## src/rtl/alu_pkg.sv

```systemverilog
// alu_pkg: ALU control codes shared with the control decoder, plus FSM state encoding
package alu_pkg;
  localparam logic [2:0] ALU_ADD = 3'b000;
  localparam logic [2:0] ALU_SUB = 3'b001;
  localparam logic [2:0] ALU_AND = 3'b010;
  localparam logic [2:0] ALU_OR  = 3'b011;
  localparam logic [2:0] ALU_XOR = 3'b100;
  localparam logic [2:0] ALU_SLT = 3'b101;
  localparam logic [2:0] ALU_SLL = 3'b110;
  localparam logic [2:0] ALU_SRL = 3'b111;
  typedef enum logic [1:0] {
    S_IDLE  = 2'd0,
    S_SHIFT = 2'd1,
    S_DONE  = 2'd2
  } state_t;
endpackage

```

## src/rtl/alu_comb.sv

```systemverilog
// alu_comb: single-cycle ADD/SUB/AND/OR/XOR/SLT unit; shift codes yield zero
module alu_comb
  import alu_pkg::*;
#(
  parameter int WIDTH = 32
) (
  input  logic [2:0]       alu_control,
  input  logic [WIDTH-1:0] a,
  input  logic [WIDTH-1:0] b,
  output logic [WIDTH-1:0] result
);
  logic lt;
  assign lt = $signed(a) < $signed(b);
  // select the single-cycle operation; shifts are handled by the iterating top level
  always_comb
    result = alu_control == ALU_ADD ? a + b :
             alu_control == ALU_SUB ? a - b :
             alu_control == ALU_AND ? a & b :
             alu_control == ALU_OR  ? a | b :
             alu_control == ALU_XOR ? a ^ b :
             alu_control == ALU_SLT ? {{(WIDTH-1){1'b0}}, lt} : '0;
endmodule

```

## src/rtl/alu_multicycle.sv

```systemverilog
// alu_multicycle: handshaked ALU; logic/arith in one cycle, shifts one bit per cycle
module alu_multicycle
  import alu_pkg::*;
#(
  parameter int WIDTH   = 32,
  parameter int SHAMT_W = 5
) (
  input  logic             clk,
  input  logic             rst,
  input  logic             in_valid,
  output logic             in_ready,
  input  logic [2:0]       in_alu_control,
  input  logic [WIDTH-1:0] in_a,
  input  logic [WIDTH-1:0] in_b,
  output logic             out_valid,
  input  logic             out_ready,
  output logic [WIDTH-1:0] out_result,
  output logic             out_zero
);
  state_t state_q, state_d;
  logic [WIDTH-1:0] acc_q, acc_d, result_q, result_d, comb_result, shifted;
  logic [SHAMT_W-1:0] cnt_q, cnt_d, shamt;
  logic srl_q, srl_d, zero_q, zero_d, accept, is_shift;

  assign shamt    = in_b[SHAMT_W-1:0];
  assign is_shift = in_alu_control == ALU_SLL || in_alu_control == ALU_SRL;
  assign accept   = in_valid && in_ready;

  alu_comb #(.WIDTH(WIDTH)) u_comb (
    .alu_control (in_alu_control),
    .a           (in_a),
    .b           (in_b),
    .result      (comb_result)
  );

  // state and datapath registers; reset leaves a zero result with the zero flag set
  always_ff @(posedge clk or posedge rst)
    if (rst) begin
      state_q  <= S_IDLE;
      acc_q    <= '0;
      cnt_q    <= '0;
      srl_q    <= 1'b0;
      result_q <= '0;
      zero_q   <= 1'b1;
    end else begin
      state_q  <= state_d;
      acc_q    <= acc_d;
      cnt_q    <= cnt_d;
      srl_q    <= srl_d;
      result_q <= result_d;
      zero_q   <= zero_d;
    end

  // next state: zero-length shifts skip SHIFT, the last shift step lands in DONE
  always_comb begin
    state_d = state_q;
    case (state_q)
      S_IDLE:  if (in_valid) state_d = (is_shift && shamt != '0) ? S_SHIFT : S_DONE;
      S_SHIFT: if (cnt_q == SHAMT_W'(1)) state_d = S_DONE;
      S_DONE:  if (out_ready) state_d = S_IDLE;
      default: state_d = S_IDLE;
    endcase
  end

  // handshake outputs follow the state directly
  always_comb begin
    in_ready  = state_q == S_IDLE;
    out_valid = state_q == S_DONE;
  end

  // capture operands at accept, then step the accumulator one position per cycle in SHIFT
  always_comb begin
    shifted  = srl_q ? acc_q >> 1 : acc_q << 1;
    acc_d    = acc_q;
    cnt_d    = cnt_q;
    srl_d    = srl_q;
    result_d = result_q;
    if (accept) begin
      acc_d    = in_a;
      cnt_d    = is_shift ? shamt : '0;
      srl_d    = in_alu_control == ALU_SRL;
      result_d = !is_shift ? comb_result : shamt == '0 ? in_a : result_q;
    end else if (state_q == S_SHIFT) begin
      acc_d = shifted;
      cnt_d = cnt_q - SHAMT_W'(1);
      if (cnt_q == SHAMT_W'(1)) result_d = shifted;
    end
    zero_d = result_d == '0;
  end

  assign out_result = result_q;
  assign out_zero   = zero_q;
endmodule

```

## config.mk

```make
export PLATFORM = asap7
export DESIGN_NAME = alu_multicycle
export DESIGN_NICKNAME = d
export VERILOG_FILES = /design/src/rtl/alu_pkg.sv /design/src/rtl/alu_comb.sv /design/src/rtl/alu_multicycle.sv
export SDC_FILE = /design/constraint.sdc
export NUM_CORES = 1
export LEC_CHECK = 0
export BUFFER_PORTS_ARGS = -buffer_cell BUFx2_ASAP7_75t_R
export CAP_MARGIN = 20
export CORE_MARGIN = 1
export CORE_UTILIZATION = 38
export CORNER = BC
export DETAILED_ROUTE_END_ITERATION = 8
export PLACE_DENSITY = 0.58
export SETUP_SLACK_MARGIN = 15.0
export SLEW_MARGIN = 20
export SYNTH_ARGS = -nofsm -noshare
export SYNTH_HDL_FRONTEND = slang
export SYNTH_SLANG_ARGS = --single-unit
```

## constraint.sdc

```tcl
# times in ps, capacitances in fF
create_clock -name clk -period 520 [get_ports clk]
set_clock_uncertainty 10 [all_clocks]
set_input_delay 104 -clock clk [delete_from_list [all_inputs] [get_ports clk]]
set_output_delay 104 -clock clk [all_outputs]
set_load 2 [all_outputs]
```

==> results.md, run 1 <==
- Status: complete, no violations
- Worst flop-to-flop path endpoint: out_zero
- Die area: between 500 and 600 µm²
- CORE AREA: between 400 and 500 µm²
- Top delay family on crit path: compound AO/OA/AOI/OAI gates
- Setup CP Type: in -> reg
- Dpl ws: roughly 66 ps
- Most frequent cells in the layout: 166 x INVx1, 129 x AO21x1, 124 x AND2x2, 107 x BUFx2, 87 x NAND2x1
- Req. time, crit path: about 540 ps
- R2R Setup Slk: 124 ps
- Vias: 14044
- CP Capture Type: flip-flop
- Prevailing post-synth register cell: DFFASRHQNx1
- Max transition margin: between 20% and 30%
- Leak: 102 nW
- H-tree depth: 3
- Final Hold Fails: 0
- Syn Area/Cell: 0.115 µm²
- Hold WC Path Type: reg -> reg
- Initial core utilization: between 30% and 40%
- # clock sinks: 73
- CP max-delay cell: AND5x1
- # hold bufs at CTS: 0
- Drt first pass iters: 4
- Postcts setup bufs: 0
- Sequential fraction of the synthesis area: 17.2%
- Clock slew at reported path FFs: roughly 17 ps
- Levels on crit path: 14
- Net Switching: just under 0.0008 W
- Cell Area, Synth: approximately 160 µm²
- Setup TNS: 0 ps
- Detail Placement HPWL: roughly 4000 µm
- Leading cell type in the layout, fill and taps excluded: INVx1
- Area delta synth->final: 6.42%
- Synth warn: 1
- Crit share post-route: about four fifths
- Worst reg2reg startpoint: state_q[0]
- First-pass GRT wire length: between 7000 and 8000 µm
- CTS tree: done
- Share of cells above drive strength 1: roughly two fifths
- Post_cts resized: 0
- Unrepaired setup endpoints after global routing: no
- Max Fclk: about 2400 MHz
- Nets: ~1600
- Crit-path max cell delay: slightly above 30 ps
- Max-slew violations: 0
- Overflow after GRT: 0
- Post-synth top area share: approximately 17%
- Rows: 76
- Root Buffer: BUFx4
- Worst Slack Setup Final: about 110 ps
- Combinational Power Share: 63.9%
- CP cell instances: BUFx2, AND2x2, FAx1, INVx1, AO221x1, AO32x1, AO21x1, AOI211x1, NAND3x1, AO32x1, AO22x1, AND5x1, AND5x1, AND4x2
- Maxcap violations: 0
- Die height: around 23 µm
- Max VDD drop: roughly 4 mV
- Finished Core Util: about two fifths
- # IOs: 106
- Post-Route WL: around 5000 µm
- Switching share of power: roughly 43%
- WL M4: 437 µm
- Post-route cell area: ~170 µm²
- M2 wire length: roughly 1800 µm
- Crit-path max FO: 11
- Area contributors post-synth: DFFASRHQNx1 17%, AO21x1 7.0%, AND2x2 6.7%
- Die Span X: between 20 and 25 µm
- #FFs+latches synth: 73
- CP arrival: roughly 430 ps
- CP endpoint: out_zero
- Gpl congestion: roughly 0.62
- DR DRC count: 0
- Number of port buffers: roughly 110
- Post-synth ARST share: 100%
- Gr usage total: a little under an eighth
- Post-Synthesis Cells: 1404
- Clock Latency Late Sink: 49 ps
- Vias/cell: roughly 8.5
- Diodes inserted: 0
- Fin crit period: between 400 and 500 ps
- Leading area contributor after synthesis: DFFASRHQNx1
- Initial DRC count: between 400 and 500
- Slew @ Worst Pin: 229 ps
- Clk buf depth: 2
- Cts bufs inserted: 9
- Min Hold Slack: roughly 40 ps
- Seq pwr share: a little over a quarter
- Largest net degree at the start of global routing: 57
- Hold Path Depth: 2
- Uppermost layer routed: M5
- Crit path from: in_b[0]
- Netlist cell types: 50
- Pwr/cell area: ~11000 mW/mm²
- DP Area: 170 µm²
- Vias in the first global route: approximately 13000
- Wire per inst: 2.97 µm
- CP Launch Type: input pin
- WL M3: about 2700 µm
- CP Buf/Inv Count: 2
- Power Internal: just over 0.001 W
- Antenna Nets Post-Route: 0
- Clock power frac: 9.8%
- Final setup viols: 0
- Reg2Reg Depth: 10
==> synth_stat cells, types with 35 or more instances <==
cell / number
AND2x2: 124
BUFx2: 84
AO221x1: 68
MAJx2: 78
INVx1: 167
AO21x1: 129
OR3x1: 35
OA211x2: 80
OR2x2: 44
AND3x1: 43
DFFASRHQNx1: 73
OA21x2: 44
NOR2x1: 67
NAND2x1: 87
==> cell families (layout without fill, tap and decap cells) <==
group	Yosys count	in the layout	synth area share [%]
other cells	1	73	0.0271
xor+xnor	63	63	6.29
fa+ha+maj	80	80	6.60
simple gates	458	458	26.0
compound gates	449	449	33.8
flops	73	73	17.2
buf+inv	280	311	10.2
==> sequential cells by signal, summed over array words and instances (netlist names) <==
signal      count
acc_q          32
cnt_q           5
out_result     32
out_zero        1
srl_q           1
state_q         2
==> area by class of cell <==
| type | count | area [µm²] |
|---|---|---|
| clock buffer | 16 | 2.11 |
| inverter | 168 | 7.38 |
| sequential | 73 | 27.7 |
| fill | 2237 | 251 |
| tie | 73 | 3.19 |
| tap | 152 | 4.43 |
| timing repair buffer | 127 | 9.70 |
| multi-input combinational | 1050 | 117 |
==> per-layer routing <==
layer	global-route usage (%)	up-vias
M2	25.0	8024
M3	26.0	839
M6	0	0
M7	0	-
M4	2.09	70
M1	-	5111
M5	1.13	0
==> power groups by stage <==
stage	combinational [W]	sequential [W]	clock, W
2_1_floorplan	0.000975	0.000453	0
3_3_place_gp	0.00115	0.000480	0
4_1_cts	0.00115	0.000474	0.000179
6_report	0.00116	0.000476	0.000178
3_5_place_dp	0.00115	0.000479	0
5_1_grt	0.00120	0.000482	0.000184
==> worst min-delay path: stages (launching register included) <==
cell and delay (ps):
DFFASRHQNx1 42, INVx1 6, AO21x1 15
==> metrics by stage <==
step           total power (W)  instances
2_1_floorplan          0.00143       1476
3_3_place_gp           0.00163       1643
3_5_place_dp           0.00163       1643
4_1_cts                0.00180       1659
5_1_grt                0.00187       1659
6_report               0.00181       1659
==> worst min-delay path by stage <==
stage | startpoint | endpoint
after floorplan | acc_q[31] | acc_q[31]
after global placement | acc_q[31] | acc_q[31]
after detailed placement | acc_q[0] | acc_q[0]
after CTS | acc_q[0] | acc_q[0]
after global routing | acc_q[31] | acc_q[31]
final | acc_q[0] | acc_q[0]
Note: power is estimated with default switching activity, not from simulation.
==> run 2, diff against run 1 <==
Clock period 520 ps to 410 ps, I/O delays scaled along.
==> results.md, run 2 (synthesis results as in run 1) <==
- Die Span X: 22.6 µm
- Vias/cell: between 8 and 9
- Post-Route WL: just over 5000 µm
- Req. time, crit path: roughly 430 ps
- CP arrival: slightly below 400 ps
- Leading cell type in the layout, fill and taps excluded: INVx1
- Max transition margin: 48.3%
- Clock Latency Late Sink: just under 50 ps
- CP Launch Type: flip-flop
- Setup CP Type: reg -> reg
- Max-slew violations: 0
- CP Capture Type: flip-flop
- Crit-path max cell delay: around 52 ps
- Gr usage total: 11.8%
- Cts bufs inserted: 9
- Area delta synth->final: 11.4%
- Pwr/cell area: approximately 13000 mW/mm²
- Initial core utilization: a little under two fifths
- # hold bufs at CTS: 0
- WL M3: 2740 µm
- Diodes inserted: 0
- Final Hold Fails: 0
- WL M4: ~500 µm
- Post_cts resized: 0
- M2 wire length: between 1500 and 2000 µm
- Number of port buffers: 105
- Crit share post-route: around nine tenths
- Clock slew at reported path FFs: approximately 18 ps
- Unrepaired setup endpoints after global routing: no
- Uppermost layer routed: M7
- CP max-delay cell: DFFASRHQNx1
- Detail Placement HPWL: around 4200 µm
- Vias: between 10000 and 15000
- Status: complete, no violations
- DP Cell Count: ~1700
- Largest net degree at the start of global routing: 39
- Wire per inst: around 2.9 µm
- Overflow after GRT: 0
- Nets: roughly 1700
- Share of cells above drive strength 1: ~44%
- Final setup viols: 0
- Die area: 511 µm²
- CORE AREA: about 420 µm²
- Maxcap violations: 0
- Layout Cells excl Fill: ~1700
- CP cell instances: BUFx3, AND2x2, NAND2x1, AO21x1, AO32x1, AND4x1, AND4x1, AND5x1, AND5x1, AND4x2
- Postcts setup bufs: 0
- Rows: 76
- DR DRC count: 0
- Leak: around 110 nW
- Slew @ Worst Pin: between 150 and 200 ps
- Drt first pass iters: 4
- Initial DRC count: about 370
- Gpl congestion: 0.607
- Hold WC Path Type: in -> reg
- Min Hold Slack: roughly 37 ps
- Most frequent cells in the layout: 166 x INVx1, 129 x AO21x1, 123 x AND2x2, 108 x BUFx2, 100 x BUFx3
- H-tree depth: 3
- Max Fclk: about 2700 MHz
- Fin crit period: 372 ps
- Crit-path max FO: 14
- CTS tree: done
- Vias in the first global route: between 10000 and 15000
- Clk buf depth: 2
- Max VDD drop: ~4.5 mV
- Root Buffer: BUFx4
- First-pass GRT wire length: between 7000 and 8000 µm
- # clock sinks: between 70 and 80
- Finished Core Util: a little over two fifths
- # IOs: 106
- Antenna Nets Post-Route: 0
- Die height: around 23 µm
## run 2: critical path, delay by kind of cell, from the launching register on
kind	cells	cell delay (ps)
and+or+nand+nor	7	215
DFF	1	52
AOI/OAI and AO/OA	2	50
buffers and inverters	1	25
## run 2: path summary, 6_finish.rpt
kind / from / to / slack [ps] / cells after the start
worst max-delay path: state_q[1] / out_zero / 38 / 10
worst min-delay path: out_ready / state_q[1] / 37 / 3
worst max register to register: state_q[1] / out_zero / 38 / 10
worst min register to register: acc_q[0] / acc_q[0] / 40 / 2
max in group asynchronous: rst / cnt_q[0] / 250 / 3
min in group asynchronous: rst / acc_q[29] / 45 / 2
## run 2: through the flow
stage	setup slack, ps	TNS, ps	area [µm²]	power [W]
finish	37.6	0	180	0.00231
global route	36.7	0	180	0.00238
CTS	46.6	0	180	0.00230
detailed placement	-1.00	-1.00	178	0.00212
global placement	1.13	0	178	0.00211
floorplan	17.3	0	165	0.00181
## run 2: cell type report
type                       instances  area (µm²)
clock inverter                     2       0.146
timing repair buffer             217        18.2
fill                            2394         242
clock buffer                      14        1.49
inverter                         168        7.38
multi-input combinational       1050         117
tap                              152        4.43
tie                               73        3.19
sequential                        73        27.7
## run 2: report_power, final
part           internal, W  total [W]  switching [W]
combinational     0.000744    0.00153       0.000781
clock            0.0000859   0.000184      0.0000981
sequential        0.000468   0.000602       0.000134
total              0.00130    0.00231        0.00101
## run 2: routing by layer
layer,up-vias,GRT usage [%]
M1,5290,-
M2,8161,25.4
M3,991,26.8
M4,119,2.32
M5,4,2.22
M6,4,0
M7,-,0
==> run 3, diff against run 2 <==
Settings changed: ABC_AREA set to 1.
==> results.md, run 3 <==
- Gpl congestion: 0.601
- Unrepaired setup endpoints after global routing: no
- Most common library cells after synthesis: 259 x INVx1, 189 x NOR2x1, 162 x AOI21x1, 150 x NAND2x1, 140 x OAI21x1
- Final setup viols: 0
- Post-Route WL: ~5000 µm
- Syn Area/Cell: 0.109 µm²
- Setup TNS: 0 ps
- Top-count cell post-synth: INVx1
- Hold Path Depth: 1
- Area delta synth->final: 6.99%
- Sequential fraction of the synthesis area: ~16%
- Postcts setup bufs: 0
- Max Fclk: 2860 MHz
- Req. time, crit path: 444 ps
- Max-slew violations: 0
- # hold bufs at CTS: 0
- Antenna Nets Post-Route: 0
- DR DRC count: 0
- Synth warn: 1
- Vias: between 10000 and 15000
- Leak: roughly 100 nW
- H-tree depth: 3
- Setup CP Type: reg -> reg
- Most frequent cells in the layout: 258 x INVx1, 189 x NOR2x1, 162 x AOI21x1, 150 x NAND2x1, 140 x OAI21x1
- Finished Core Util: 41.2%
- CORE AREA: ~450 µm²
- CP arrival: around 380 ps
- Cts bufs inserted: 9
- Gr usage total: 11.2%
- Reg2Reg Depth: 14
- Vias in the first global route: ~13000
- Pwr/cell area: about 12000 mW/mm²
- Prevailing post-synth register cell: DFFASRHQNx1
- DP Cell Count: about 1900
- Min Hold Slack: 36.4 ps
- Max VDD drop: 4.33 mV
- Leading area contributor after synthesis: DFFASRHQNx1
- Share of cells above drive strength 1: between 20% and 30%
- Layout Cells excl Fill: approximately 1900
- Overflow after GRT: 0
- Crit share post-route: ~85%
- Post-synth ARST share: 100%
- Status: complete, no violations
- Clock slew at reported path FFs: around 18 ps
- Post_cts resized: 0
- Crit-path max FO: 18
- Nets: between 1500 and 2000
- Leading cell type in the layout, fill and taps excluded: INVx1
- Detail Placement HPWL: 4190 µm
- Area contributors post-synth: DFFASRHQNx1 16%, AOI21x1 11%, NOR2x1 9.6%
- # IOs: around 110
- Clock Latency Late Sink: just under 50 ps
- Cell Area, Synth: 172 µm²
- CP Capture Type: flip-flop
- CP Launch Type: flip-flop
- Post-synth top area share: approximately 16%
- Tot Pwr: 0.00217 W
- Clk buf depth: 2
- Vias/cell: about 7.6
- Post-Synthesis Cells: between 1500 and 2000
- Rows: just under 80
- Largest net degree at the start of global routing: 58
- Fin crit period: approximately 350 ps
- Wire per inst: around 2.7 µm
- Root Buffer: BUFx4
- Maxcap violations: 0
- Max transition margin: between 30 and 40%
- Slew @ Worst Pin: between 150 and 200 ps
- Die height: ~23 µm
- Number of port buffers: around 110
- Hold WC Path Type: reg -> reg
- # clock sinks: 73
- Drt first pass iters: 4
- Initial DRC count: a little over 300
- Initial core utilization: between 30% and 40%
- Diodes inserted: 0
- CTS tree: done
- Die Span X: about 23 µm
- #FFs+latches synth: 73
- Final Hold Fails: 0
- Netlist cell types: 42
- Die area: approximately 540 µm²
- First-pass GRT wire length: 7410 µm
## run 3: cell types whose count changed after synthesis, sizes merged, moves of 72 or more
cell,delta
AOI21,+145
INV,+96
MAJ,-77
NAND2,+75
NOR2,+131
OA211,-72
OAI21,+116
## run 3: critical path, stage by stage (launching register included)
cell and delay, ps:
DFFASRHQNx1 52, INVx1 15, NAND2x1 14, INVx1 15, NAND3x2 18, INVx1 55
AOI211x1 39, AOI21x1 25, NOR3x1 18, NAND3x1 15, NOR3x1 16, NAND3x1 13
NOR2x1 12, NAND3x1 12, NOR3x1 10
## run 3: layout make-up
type | instances | area (µm²)
fill | 2428 | 263
multi-input combinational | 1159 | 126
sequential | 73 | 27.7
inverter | 264 | 11.6
timing repair buffer | 129 | 9.87
tap | 156 | 4.55
tie | 73 | 3.19
clock buffer | 12 | 1.50
clock inverter | 4 | 0.292
## run 3: kinds of logic (layout without fill, tap and decap cells)
| group | count (synthesis) | count (layout) | share of synthesized area, % |
|---|---|---|---|
| flops | 73 | 73 | 16.1 |
| compound gates | 574 | 574 | 37.8 |
| other cells | 1 | 73 | 0.0254 |
| simple gates | 514 | 514 | 28.4 |
| fa+ha+maj | 3 | 3 | 0.313 |
| buf+inv | 351 | 409 | 11.0 |
| xor+xnor | 68 | 68 | 6.37 |
## run 3: path summary, 6_finish.rpt
path                           from  slack, ps        endpoint
max                        cnt_q[0]         61        out_zero
min                        cnt_q[3]         36        cnt_q[3]
max reg2reg                cnt_q[0]         61        out_zero
min reg2reg                cnt_q[3]         36        cnt_q[3]
max in group asynchronous       rst        247  out_result[10]
min in group asynchronous       rst         42       acc_q[27]
## run 3: report_power, final
part,internal (W),switching (W)
Sequential,0.000433,0.000101
Clock,0.0000955,0.000105
Combinational,0.000575,0.000862
Total,0.00110,0.00107
## run 3: per-layer routing
metal / routed length [µm] / track usage [%] / vias up
M7: 0 / 0 / -
M5: 93 / 1.53 / 0
M3: 2710 / 25.4 / 815
M6: 0 / 0 / 0
M4: 453 / 2.26 / 80
M1: - / - / 5358
M2: 1780 / 24.3 / 8043
## run 3: metrics by stage
| step | cell area (µm²) | setup WS (ps) |
|---|---|---|
| 4_1_cts | 184 | 61.5 |
| 3_3_place_gp | 183 | 25.4 |
| 6_report | 184 | 60.7 |
| 5_1_grt | 184 | 48.7 |
| 2_1_floorplan | 175 | 59.0 |
| 3_5_place_dp | 183 | 22.6 |
